--- config.mk ---
export PLATFORM = ihp-sg13g2
export DESIGN_NAME = hazard_unit
export DESIGN_NICKNAME = d
export VERILOG_FILES = /design/src/rtl/hazard_unit_pkg.sv /design/src/rtl/sat_counter.sv /design/src/rtl/hazard_unit.sv
export SDC_FILE = /design/constraint.sdc
export NUM_CORES = 1
export LEC_CHECK = 0
export BUFFER_PORTS_ARGS = -buffer_cell sg13g2_buf_2
export CAP_MARGIN = 25
export CORE_MARGIN = 30
export CORE_UTILIZATION = 54
export DETAILED_ROUTE_END_ITERATION = 12
export PLACE_DENSITY = 0.82
export SLEW_MARGIN = 20
export SYNTH_ARGS = -nofsm -noshare
export SYNTH_HDL_FRONTEND = slang
export SYNTH_SLANG_ARGS = --single-unit
--- constraint.sdc ---
create_clock -name clk -period 2.19 [get_ports clk]
set_clock_uncertainty 0.2 [all_clocks]
set_input_delay 0.438 -clock clk [delete_from_list [all_inputs] [get_ports clk]]
set_output_delay 0.438 -clock clk [all_outputs]
set_load 0.05 [all_outputs]
--- src/rtl/hazard_unit_pkg.sv ---
// Shared types and constants for the pipeline hazard controller.
package hazard_unit_pkg;

  localparam int unsigned HZ_REGADDRSIZE = 5;
  localparam int unsigned HZ_XZR         = 31;

  typedef enum logic [1:0] {
    HZ_RUN     = 2'd0,
    HZ_MEMWAIT = 2'd1,
    HZ_FAULT   = 2'd2
  } hz_state_e;

  // Stage-register controls, in the order consumed by the pipeline.
  typedef struct packed {
    logic pcwrite;
    logic ifidwrite;
    logic ifidflush;
    logic idexwrite;
    logic idexnop;
    logic exmemwrite;
    logic exmemnop;
    logic memwbnop;
  } hz_ctrl_t;

  localparam hz_ctrl_t HZ_CTRL_RUN = '{pcwrite: 1'b1, ifidwrite: 1'b1, ifidflush: 1'b0,
                                       idexwrite: 1'b1, idexnop: 1'b0, exmemwrite: 1'b1,
                                       exmemnop: 1'b0, memwbnop: 1'b0};

  localparam hz_ctrl_t HZ_CTRL_FREEZE = '{pcwrite: 1'b0, ifidwrite: 1'b0, ifidflush: 1'b0,
                                          idexwrite: 1'b0, idexnop: 1'b0, exmemwrite: 1'b0,
                                          exmemnop: 1'b0, memwbnop: 1'b1};

  localparam hz_ctrl_t HZ_CTRL_RESET = '{pcwrite: 1'b0, ifidwrite: 1'b0, ifidflush: 1'b0,
                                         idexwrite: 1'b0, idexnop: 1'b1, exmemwrite: 1'b0,
                                         exmemnop: 1'b1, memwbnop: 1'b1};

endpackage

--- src/rtl/sat_counter.sv ---
// Up-counter that sticks at all-ones instead of wrapping.
module sat_counter #(
  parameter int unsigned WIDTH = 32
) (
  input  logic             clk,
  input  logic             rst_n,
  input  logic             inc,
  output logic [WIDTH-1:0] count
);

  logic [WIDTH-1:0] count_q;
  logic [WIDTH-1:0] count_d;

  always_comb begin
    count_d = count_q;
    if (inc && (count_q != '1)) begin
      count_d = count_q + WIDTH'(1);
    end
  end

  always_ff @(posedge clk or negedge rst_n) begin
    if (!rst_n) begin
      count_q <= '0;
    end else begin
      count_q <= count_d;
    end
  end

  assign count = count_q;

endmodule

--- src/rtl/hazard_unit.sv ---
// Pipeline hazard controller: load-use stalls, branch flushes and the data-memory
// wait FSM with timeout fault. Controls are same-cycle; state and counters are registered.
module hazard_unit
  import hazard_unit_pkg::*;
#(
  parameter int unsigned REGADDRSIZE = HZ_REGADDRSIZE,
  parameter int unsigned XZR         = HZ_XZR,
  parameter int unsigned TIMEOUT     = 16,
  parameter int unsigned COUNTSIZE   = 32
) (
  input  logic                   clk,
  input  logic                   rst_n,
  input  logic [REGADDRSIZE-1:0] idrs1,
  input  logic [REGADDRSIZE-1:0] idrs2,
  input  logic                   iduses1,
  input  logic                   iduses2,
  input  logic                   exmemread,
  input  logic                   exnop,
  input  logic [REGADDRSIZE-1:0] exrd,
  input  logic                   branchtaken,
  input  logic                   memreq,
  input  logic                   memready,
  output logic                   pcwrite,
  output logic                   ifidwrite,
  output logic                   ifidflush,
  output logic                   idexwrite,
  output logic                   idexnop,
  output logic                   exmemwrite,
  output logic                   exmemnop,
  output logic                   memwbnop,
  output logic                   fault,
  output logic [COUNTSIZE-1:0]   stallcnt,
  output logic [COUNTSIZE-1:0]   flushcnt
);

  localparam int unsigned WCW = $clog2(TIMEOUT + 1);

  hz_state_e      state_q;
  hz_state_e      state_d;
  logic [WCW-1:0] waitcnt_q;
  logic [WCW-1:0] waitcnt_d;
  hz_ctrl_t       ctrl;
  logic           run_rules;
  logic           loaduse;
  logic           stall_inc;
  logic           flush_inc;

  // The zero register is never written, so it can never be a dependency.
  assign loaduse = exmemread && !exnop && (exrd != REGADDRSIZE'(XZR)) &&
                   ((iduses1 && (idrs1 == exrd)) || (iduses2 && (idrs2 == exrd)));

  always_comb begin
    state_d   = state_q;
    waitcnt_d = waitcnt_q;
    ctrl      = HZ_CTRL_FREEZE;
    run_rules = 1'b0;
    stall_inc = 1'b0;
    flush_inc = 1'b0;

    case (state_q)
      HZ_RUN: begin
        if (memreq && !memready) begin
          state_d   = HZ_MEMWAIT;
          waitcnt_d = WCW'(1);
          stall_inc = 1'b1;
        end else begin
          run_rules = 1'b1;
        end
      end
      HZ_MEMWAIT: begin
        if (memready) begin
          state_d   = HZ_RUN;
          waitcnt_d = '0;
          run_rules = 1'b1;
        end else if (waitcnt_q < WCW'(TIMEOUT)) begin
          waitcnt_d = waitcnt_q + WCW'(1);
          stall_inc = 1'b1;
        end else begin
          state_d = HZ_FAULT;
        end
      end
      HZ_FAULT: begin
        state_d = HZ_FAULT;
      end
      default: begin
        state_d   = HZ_RUN;
        waitcnt_d = '0;
      end
    endcase

    // A taken branch squashes the younger instruction, so its load-use stall is moot.
    if (run_rules) begin
      ctrl = HZ_CTRL_RUN;
      if (branchtaken) begin
        ctrl.ifidflush = 1'b1;
        ctrl.idexnop   = 1'b1;
        ctrl.exmemnop  = 1'b1;
        flush_inc      = 1'b1;
      end else if (loaduse) begin
        ctrl.pcwrite   = 1'b0;
        ctrl.ifidwrite = 1'b0;
        ctrl.idexnop   = 1'b1;
        stall_inc      = 1'b1;
      end
    end

    if (!rst_n) begin
      ctrl      = HZ_CTRL_RESET;
      stall_inc = 1'b0;
      flush_inc = 1'b0;
    end
  end

  always_ff @(posedge clk or negedge rst_n) begin
    if (!rst_n) begin
      state_q   <= HZ_RUN;
      waitcnt_q <= '0;
    end else begin
      state_q   <= state_d;
      waitcnt_q <= waitcnt_d;
    end
  end

  sat_counter #(.WIDTH(COUNTSIZE)) u_stallcnt (
    .clk   (clk),
    .rst_n (rst_n),
    .inc   (stall_inc),
    .count (stallcnt)
  );

  sat_counter #(.WIDTH(COUNTSIZE)) u_flushcnt (
    .clk   (clk),
    .rst_n (rst_n),
    .inc   (flush_inc),
    .count (flushcnt)
  );

  assign pcwrite    = ctrl.pcwrite;
  assign ifidwrite  = ctrl.ifidwrite;
  assign ifidflush  = ctrl.ifidflush;
  assign idexwrite  = ctrl.idexwrite;
  assign idexnop    = ctrl.idexnop;
  assign exmemwrite = ctrl.exmemwrite;
  assign exmemnop   = ctrl.exmemnop;
  assign memwbnop   = ctrl.memwbnop;
  assign fault      = (state_q == HZ_FAULT);

endmodule
# Word level (Yosys, flattened, before mapping)
# Cells that the tools add are included.
[totals] in_bits=24 ff_bits=71 out_inout_bits=73
[op_classes] bitwise_logic=1 mux=28 magnitude_cmp=1 reduce_logical=14 n_addsub=3 n_eq_ne=10
[ops] cell="adder 32 x 1 -> 32 bit (second input constant)" n=2
[ops] cell="!= test 32 bit (second input constant)" n=2
[ops] cell="two-way mux 8 bit" n=2
[ops] cell="two-way mux 5 bit" n=3
[ops] cell="case mux 5 bit (3 select lines)" n=1
[ops] cell="two-way mux 1 bit" n=14
[ops] cell="equality test 5 bit" n=2
[ops] cell="two-way mux 2 bit" n=5
[ops] cell="logical AND 1 bit" n=8
[ops] cell="!= test 3 bit (second input constant)" n=2
[ops] cell="case mux 2 bit (3 select lines)" n=1
[ops] cell="adder 5 x 1 -> 5 bit (second input constant)" n=1
[ops] cell="less-than comparator 5 bit (second input constant)" n=1
[ops] cell="!= test 5 bit (second input constant)" n=1
[ops] cell="case mux 1 bit (2 select lines)" n=2
[ops] cell="AND reduction 3 bit" n=1
[ops] cell="equality test 2 x 1 -> 1 bit (second input constant)" n=1
[ops] cell="equality test 2 bit (second input constant)" n=1
[ops] cell="zero test 1 bit" n=2
[ops] cell="zero test 2 bit" n=1
[ops] cell="!= test 2 bit (second input constant)" n=1
[ops] cell="AND reduction 2 bit" n=1
[ops] cell="logical OR 1 bit" n=1
[ops] cell="NOT 1 bit" n=1

# Logic depth before layout (Yosys ltp)
# Gate-level depths: netlist of the first run.
[logic_depth] depth_word=9 ltp_mapped=9

# By module
# Synthesis of the first run repeated with hierarchy kept, for this count alone.
[unflattened] hier_cells=372 hier_area_um2=6618.8
[by_module_without_submodules] mod="sat_counter" cells_each=150 seq_area_each_um2=1567.6 instances=2 area_per_inst_um2=2794.1
[by_module_without_submodules] mod="hazard_unit" cells_each=72 seq_area_each_um2=342.9 instances=1 area_per_inst_um2=1030.5

# Worst setup path before layout of the first run
# No wires, ideal clock.
[synth_path] kind="input to output" from="in memreq" to="out idexnop" n_path_buf=0 required_ps=1552 arrival_ps=1535 setup_slack_ps=17 stages=6 path_cell_list="or2_1 > a21o_2 > inv_4 > nand2_1 > nand2_1 > nand2b_1"
[synth_via] elab_chain_len=5
[synth_lines] item="start: declaration" line_no="hazard_unit.sv:21" rtl="input logic memreq,"
[synth_lines] item="logical AND 1 bit" line_no="hazard_unit.sv:62" rtl="if (memreq && !memready) begin"
[synth_lines] item="two-way mux 1 bit" line_no="hazard_unit.sv:62"
[synth_lines] item="case mux 1 bit (2 select lines)" line_no="hazard_unit.sv:60" rtl="case (state_q)"
[synth_lines] item="two-way mux 8 bit" line_no="hazard_unit.sv:92" rtl="if (run_rules) begin"
[synth_lines] item="two-way mux 8 bit" line_no="hazard_unit.sv:107" rtl="if (!rst_n) begin"
[synth_lines] item="end: declaration" line_no="hazard_unit.sv:27" rtl="output logic idexnop,"
# Every way passes these cells.

# Final worst setup path of the first run
[layout_path] from="in exrd[4]" to="out idexnop"
[layout_via] elab_chain_len=8 elab_cells_between_ends=12 classes_between="eq/ne (3); mux (4); reduce/logical (5)"
[layout_lines] item="start: declaration" line_no="hazard_unit.sv:19" rtl="input logic [REGADDRSIZE-1:0] exrd,"
[layout_lines] item="equality test 5 bit" line_no="hazard_unit.sv:50" rtl="((iduses1 && (idrs1 == exrd)) || (iduses2 && (idrs2 == exrd)));"
[layout_lines] item="logical AND 1 bit" line_no="hazard_unit.sv:50"
[layout_lines] item="logical OR 1 bit" line_no="hazard_unit.sv:50"
[layout_lines] item="logical AND 1 bit (*)" line_no="hazard_unit.sv:49" rtl="assign loaduse = exmemread && !exnop && (exrd != REGADDRSIZE'(XZR)) &&"
[layout_lines] item="two-way mux 1 bit (*)" line_no="hazard_unit.sv:99" rtl="end else if (loaduse) begin"
[layout_lines] item="two-way mux 1 bit (*)" line_no="hazard_unit.sv:94" rtl="if (branchtaken) begin"
[layout_lines] item="two-way mux 8 bit (*)" line_no="hazard_unit.sv:92"
[layout_lines] item="two-way mux 8 bit (*)" line_no="hazard_unit.sv:107"
# Mark *: on every way between the ends. The rest lies on a longest branch, timed or not.

==> results by group, run 1 <==
Outcome
  • Status: finished with violations
  • Failing checks: max-fanout violations

Detailed routing
  • Post-route ant nets: 0
  • Drt pass-1 iters: 4
  • Metal4 WL: 270 µm
  • DRT Wirelength: 13900 µm
  • Drt wl/cell: approximately 28 µm
  • Routed vias/inst: 6.18
  • Metal3 wire len: around 6200 µm
  • Metal2 WL: 7400 µm
  • Initial DRC Count: 124
  • Residual DRC count: 0
  • Vias: 3079

STA
  • Final Critical Period: about 2100 ps
  • Crit share post-route: 0.963
  • Setup TNS Final: 0 ps
  • Hold violation count in the final report: 0
  • Final setup vio count: 0
  • F_max: between 400 and 500 MHz
  • Final Max Slew Viols: 0
  • Final WS setup: 80.0 ps
  • Slew headroom: 0.881
  • RSZ-0062 raised after global routing: no
  • Worst-margin pin slew: 298 ps
  • Max-fanout violation count: 1

Worst setup path
  • R2r setup slk: 270 ps
  • Setup CP Type: input pin to primary output
  • CP Data Required Time: 1550 ps
  • Max Fanout on Critical Path: 3
  • Reg-to-reg critical path startpoint: state_q[0]
  • Worst flop-to-flop path endpoint: u_stallcnt.count[3]
  • Worst setup EP type: primary output
  • Worst EP arrival: 1470 ps
  • Setup crit start kind: input pin
  • Worst r2r path cells: 9

Placed design
  • Post-DP HPWL: 11400 µm
  • Pre-CTS WS: just under 20 ps
  • IO Port Bufs: 96
  • Routability cong.: 0.554
  • Placed Instance Area: 7560 µm²

CTS
  • TritonCTS Sinks: between 70 and 80
  • Clock transition at the registers of the reported paths: roughly 30 ps
  • Clk root buf: buf_4
  • Number of hold buffers added after cts: 0
  • PostCTS Resize Cnt: 0
  • Clock Latency Late Sink: roughly 330 ps
  • H-tree depth: 4
  • Max Root-Sink Buffers: 2
  • CTS Buf Count: 17
  • Post-CTS Setup Bufs: 0
  • TritonCTS clock tree: built

Synth
  • Mapped Area: 6620 µm²
  • Synth top area cells: dfrbpq_1 (53%), xnor2_1 (9.6%), nand3_1 (4.5%)
  • Commonest cells in the synthesized netlist: dfrbpq_1 (71), xnor2_1 (44), nand3_1 (33)
  • Ys flop type: dfrbpq_1
  • Top-count cell post-synth: dfrbpq_1
  • Mean cell area of the mapped netlist: 18.3 µm²
  • Net Count, Synth: 385
  • Post-synth top area share: 0.525
  • Seq/Total Area, Yosys: 0.525
  • Synthesized flop and latch total: just over 70
  • Synth cell types: 32
  • Largest area contributor in the netlist: dfrbpq_1
  • Ys Warns: 1
  • Cells after Synth: 361

Global routing
  • First-pass GRT wire length: about 21000 µm
  • Total track usage: 0.0653
  • Initial antenna violation count: 0
  • Total gr overflow: 0
  • Largest net degree at the start of global routing: 17
  • Number of global-route vias before repair: 3147

Die
  • Tap cells: 0
  • Die footprint: 29200 µm²
  • Ports: 97
  • Initial core utilization: 0.547
  • Chip Height: 171 µm
  • Core Area: 12100 µm²
  • Row count: 29
  • Die width: 171 µm

Power and ir drop
  • Power Total: 3.17 mW
  • Sw frac: 0.204
  • Net Sw Power: 0.647 mW
  • Pwr dens: between 300 and 400 nW/µm²
  • Pleak: 298 nW
  • Clock power share: 0.288
  • Internal power: 2.52 mW
  • Sequential power share: 0.606
  • Logic pwr share: 0.106
  • Worst vdd ir: 3.76 mV

Run
  • Max-Cap Viols: 0

Final layout
  • # diodes: 0
  • Nets: 515
  • Core Util, Final: 0.661
  • Area of all placed cells without fillers: 8000 µm²
  • Area Overhead vs Synth: 20.8%
  • Filler cell count: 620
  • Ratio of cells with drive above 1 in the final layout: 0.245

Worst hold path
  • Hold endpoint: state_q[0]
  • Hold Crit Depth: 2
  • Worst Hold Class: input pin to flop
  • Worst hold start: memready
[layout make-up]
class                      instances  area, µm²  share of cell area
clock buffer                      17        392              0.0490
inverter                          13       76.2             0.00952
multi-input combinational        269       2970               0.371
clock inverter                     9       49.0             0.00612
timing repair buffer             119       1040               0.130
sequential                        71       3480               0.435
[metrics by stage]
stage / hold slack (ps) / std cells
global placement: 76.2 / 472
finish: 86.2 / 498
global route: 47.1 / 498
CTS: 69.9 / 498
floorplan: 82.1 / 361
detailed placement: 84.8 / 472
[layer usage]
layer	share of wire	vias up	track usage
Metal4	0.019	3	0.00170
Metal1	-	1610	-
Metal2	0.53	1414	0.170
Metal5	0.0014	-	0
Metal3	0.45	52	0.0980
[cells in the final DEF (no fill, tap or decap), drive strengths merged, types with 6 or more instances in the layout]
master  synthesis  final
buf             8    136
dfrbpq         71     71
xnor2          44     44
nand3          33     33
nand2          30     30
nand4          25     25
inv            13     22
nor2           16     16
and2           16     16
xor2           15     15
a21oi          14     14
and4           13     13
o21ai           9      9
nor4            9      9
nand2b          6      6
mux2            6      6
nor3            6      6
[flip-flops by register name (all words and copies together), names as in the netlist]
| name | count |
|---|---|
| u_flushcnt.count | 32 |
| waitcnt_q | 5 |
| u_stallcnt.count | 32 |
| state_q | 2 |
[worst max-delay path by stage]
stage             from                   to  depth (start not counted)
6_report       exrd[4]              idexnop                          8
5_1_grt        exrd[3]              idexnop                          8
4_1_cts        exrd[3]              idexnop                          8
3_5_place_dp    memreq  u_stallcnt.count[3]                         10
3_3_place_gp   exrd[4]              pcwrite                          8
2_1_floorplan   memreq              idexnop                          6
[logic make-up (layout without fill, tap and decap cells)]
group                  Yosys count  in the layout  synth area share
AO/OA/AOI/OAI                   32             32            0.0490
flip-flops                      71             71             0.525
multiplexers                     6              6            0.0164
XOR/XNOR                        59             59             0.129
buffers and inverters           21            158            0.0274
AND/OR/NAND/NOR                172            172             0.253
[power groups by stage]
stage	registers, mW	clock network [mW]	logic, mW
floorplan	2.04	0	0.0988
global placement	1.93	0	0.333
detailed placement	1.94	0	0.339
CTS	1.92	0.930	0.341
global route	1.93	0.982	0.360
finish	1.92	0.913	0.337
[worst max-delay path, cell delays in order]
cell      delay (ps)
buf_2             70
xor2_1           100
nor4_1           250
a22oi_1          140
nand2b_1         130
or3_1            140
nand2b_1          40
buf_2            150
(Power assumes the default switching activity.)
==> inputs of run 2 (changes only) <==
--- a/config.mk
+++ b/config.mk
@@ -5,10 +5,11 @@
 export SDC_FILE = /design/constraint.sdc
 export NUM_CORES = 1
 export LEC_CHECK = 0
+export ABC_AREA = 1
 export BUFFER_PORTS_ARGS = -buffer_cell sg13g2_buf_2
 export CAP_MARGIN = 25
 export CORE_MARGIN = 30
-export CORE_UTILIZATION = 54
+export CORE_UTILIZATION = 55
 export DETAILED_ROUTE_END_ITERATION = 12
 export PLACE_DENSITY = 0.82
 export SLEW_MARGIN = 20
==> run 2 against run 1 <==
The run ends with max-fanout violations, negative setup slack unresolved; sequential cell count unchanged; via count rose by 48%; total power rose by 21%; synthesized cell count grew 38%; global-route usage up 1.8 points; sequential share of layout area fell by 11 points; die area is 5.5% higher; final area grew 33%; core utilization grew 16 points; routed wire length grew 49%; count of clock-buffer cells in the layout rose by 6; largest cell class is now multi-input combinational cells; largest power group unchanged.
==> results by group, run 2 <==
Outcome
  • Status: finished with violations (unchanged)
  • Failing checks: max-fanout violations, negative setup slack (was max-fanout violations)

Worst setup path
  • Critical-path cell list: nand3_1 -> nor3_2 -> nand4_1 -> nor3_2 -> nand4_1 -> buf_2 -> nor3_2 -> nand4_1 -> buf_2 -> nor3_2 -> nand4_1 -> nor3_2 -> nand4_1 -> buf_4 -> nand2_2 -> buf_1 -> nand2_1 -> nand2_1 (was buf_2 -> xor2_1 -> nor4_1 -> a22oi_1 -> nand2b_1 -> or3_1 -> nand2b_1 -> buf_2)
  • CP Data Required Time: 2200 ps (was 1550 ps)
  • Worst setup EP type: flop (was primary output)
  • Worst EP arrival: 2690 ps (was 1470 ps)
  • Slowest CP cell: dfrbpq_2 (was nor4_1)
  • Setup crit start kind: flop (was input pin)
  • Setup CP Type: flop to flop (was input pin to primary output)
  • CP max stage delay: 190 ps (was 250 ps)
  • Max Fanout on Critical Path: 7 (was 3)

Synth
  • Net Count, Synth: 522 (was 385)
  • Cells after Synth: 498 (was 361)
  • Simple-Gate Fraction of Synth Area: 0.277 (was 0.253)
  • Largest area contributor in the netlist: dfrbpq_1 (unchanged)
  • Combinational family with the most area after synthesis: simple AND/OR/NAND/NOR gates (unchanged)
  • Commonest cells in the synthesized netlist: nand2_1 (107), dfrbpq_1 (71), inv_1 (62) (was dfrbpq_1 (71), xnor2_1 (44), nand3_1 (33))
  • Ys flop type: dfrbpq_1 (unchanged)
  • Top-count cell post-synth: nand2_1 (was dfrbpq_1)
  • Synthesized flop and latch total: 71 (unchanged)
  • Complex-gate fraction of the synthesized area: 0.0795 (was 0.0490)
  • Post-synth top area share: 0.475 (was 0.525)
  • Xor and xnor area share after synthesis: 0.0932 (was 0.129)
  • Seq/Total Area, Yosys: 0.475 (was 0.525)
  • Mean cell area of the mapped netlist: 14.7 µm² (was 18.3 µm²)
  • Post-synthesis mux area share: 0.00248 (was 0.0164)
  • Mapped Area: 7320 µm² (was 6620 µm²)
  • Ys Warns: 1 (unchanged)
  • Synth cell types: 28 (was 32)
  • Synth top area cells: dfrbpq_1 (48%), nand2_1 (11%), xnor2_1 (7.3%) (was dfrbpq_1 (53%), xnor2_1 (9.6%), nand3_1 (4.5%))

Final layout
  • Ratio of cells with drive above 1 in the final layout: 0.340 (was 0.245)
  • # diodes: 0 (unchanged)
  • Most common cell after layout, fill and taps aside: buf_1 (was buf_2)
  • Area Overhead vs Synth: 45.6% (was 20.8%)
  • Nets: 781 (was 515)
  • Most frequent cells in the layout: buf_1 (135), buf_2 (106), nand2_2 (73), inv_1 (66), dfrbpq_1 (64) (was buf_2 (97), dfrbpq_1 (71), xnor2_1 (44), nand3_1 (33), nand2_1 (29))

CTS
  • CTS Buf Count: 17 (unchanged)
  • Clk root buf: buf_4 (unchanged)
  • Clock transition at the registers of the reported paths: 40 ps (was 30 ps)
  • TritonCTS Sinks: 71 (unchanged)
  • TritonCTS clock tree: built (unchanged)
  • H-tree depth: 4 (unchanged)
  • Max Root-Sink Buffers: 2 (unchanged)
  • Number of hold buffers added after cts: 0 (unchanged)
  • Clock Latency Late Sink: 330 ps (about the same)

Die
  • Die footprint: 30800 µm² (was 29200 µm²)
  • Core Area: 13000 µm² (was 12100 µm²)
  • Initial core utilization: 0.563 (was 0.547)
  • Die width: 175 µm (was 171 µm)
  • Chip Height: 175 µm (was 171 µm)
  • Tap cells: 0 (unchanged)
  • Row count: 30 (was 29)
  • Ports: 97 (unchanged)

Detailed routing
  • Residual DRC count: 0 (unchanged)
  • Drt pass-1 iters: 5 (was 4)
  • DRT Wirelength: 20700 µm (was 13900 µm)
  • Metal2 WL: 10800 µm (was 7400 µm)
  • Vias: 4568 (was 3079)
  • Drt wl/cell: 26.8 µm (was 27.9 µm)
  • Post-route ant nets: 0 (unchanged)
  • Initial DRC Count: 358 (was 124)
  • Routed vias/inst: 5.93 (was 6.18)
  • Metal4 WL: 1450 µm (was 270 µm)
  • Metal3 wire len: 8360 µm (was 6190 µm)
  • Top routing layer in use: Metal4 (was Metal5)

Global routing
  • Total gr overflow: 0 (unchanged)
  • Number of global-route vias before repair: 4263 (was 3147)
  • Total track usage: 0.0837 (was 0.0653)
  • First-pass GRT wire length: 29400 µm (was 21100 µm)
  • Initial antenna violation count: 0 (unchanged)
  • Largest net degree at the start of global routing: 17 (unchanged)

STA
  • Max-fanout violation count: 1 (unchanged)
  • Crit share post-route: 1.22 (was 0.963)
  • F_max: 373 MHz (was 474 MHz)
  • RSZ-0062 raised after global routing: yes (was no)
  • Slew headroom: 0.899 (was 0.881)
  • Final setup vio count: 64 (was 0)
  • Hold violation count in the final report: 0 (unchanged)
  • Final WS setup: -488 ps (was 80.0 ps)
  • Final Critical Period: 2680 ps (was 2110 ps)
  • Worst-margin pin slew: 253 ps (was 298 ps)
  • Final Max Slew Viols: 0 (unchanged)
  • Minimum hold slack: 100 ps (was 86.2 ps)

Power and ir drop
  • Worst vdd ir: 8.92 mV (was 3.76 mV)
  • Pwr dens: 360 nW/µm² (was 396 nW/µm²)
  • Power Total: 3.83 mW (was 3.17 mW)
  • Pleak: 239 nW (was 298 nW)

Worst hold path
  • Worst Hold Class: flop to flop (was input pin to flop)

Placed design
  • Routability cong.: 0.610 (was 0.554)
  • IO Port Bufs: 96 (unchanged)
  • Post-DP HPWL: 13200 µm (was 11400 µm)

Run
  • Max-Cap Viols: 0 (unchanged)
[run 2: layout make-up]
| class | instances | area, µm² |
|---|---|---|
| inverter | 62 | 361 |
| sequential | 71 | 3490 |
| fill | 468 | 2350 |
| clock inverter | 9 | 49.0 |
| timing repair buffer | 257 | 2640 |
| clock buffer | 23 | 435 |
| multi-input combinational | 348 | 3690 |
[run 2: per-stage QoR]
| step | cell area (µm²) | setup TNS (ps) | setup slack, ps | cells | util |
|---|---|---|---|---|---|
| finish | 10700 | -23710 | -488 | 770 | 0.820 |
| global route | 10700 | -32820 | -614 | 770 | 0.820 |
| CTS | 10400 | -12650 | -253 | 766 | 0.796 |
| detailed placement | 8930 | -14510 | -308 | 666 | 0.686 |
| global placement | 8930 | -7940 | -253 | 666 | 0.686 |
| floorplan | 7600 | -25790 | -582 | 498 | - |
[run 2: report_power, final]
part           internal (mW)  switching (mW)  total [mW]
Combinational          0.384           0.533       0.917
Clock                  0.593           0.389       0.982
Sequential              1.89          0.0410        1.93
Total                   2.87           0.963        3.83
[run 2: repair_timing]
item,in CTS,in global routing
pin swaps,14,17
gates resized for setup,67,39
gates cloned,0,0
setup buffers,72,14
endpoints found under the setup margin,64,64
[run 2: logic make-up (layout without fill, tap and decap cells)]
logic type / count (synthesis) / after routing
mux: 1 / 1
flops: 71 / 71
xor+xnor: 47 / 47
simple gates: 238 / 238
buf+inv: 79 / 351
compound gates: 62 / 62
[run 2: layer usage]
layer / GRT usage / vias up
Metal5: 0 / -
Metal4: 0.00606 / 0
Metal2: 0.215 / 2122
Metal3: 0.124 / 241
Metal1: - / 2205
[run 2: final timing paths]
check / slack (ps) / endpoint / from / cells after the start
worst max-delay path: -490 / u_stallcnt.count[10] / u_stallcnt.count[0] / 18
worst min-delay path: 100 / waitcnt_q[2] / waitcnt_q[2] / 2
worst max register to register: -490 / u_stallcnt.count[10] / u_stallcnt.count[0] / 18
worst min register to register: 100 / waitcnt_q[2] / waitcnt_q[2] / 2
max in group asynchronous: 690 / u_stallcnt.count[6] / rst_n / 5
min in group asynchronous: 380 / u_stallcnt.count[22] / rst_n / 2
[run 2: critical path, delay by kind of cell, from the launching register on]
family	cells	cell delay, ps
simple gates	14	1690
buf+inv	4	500
flops	1	190
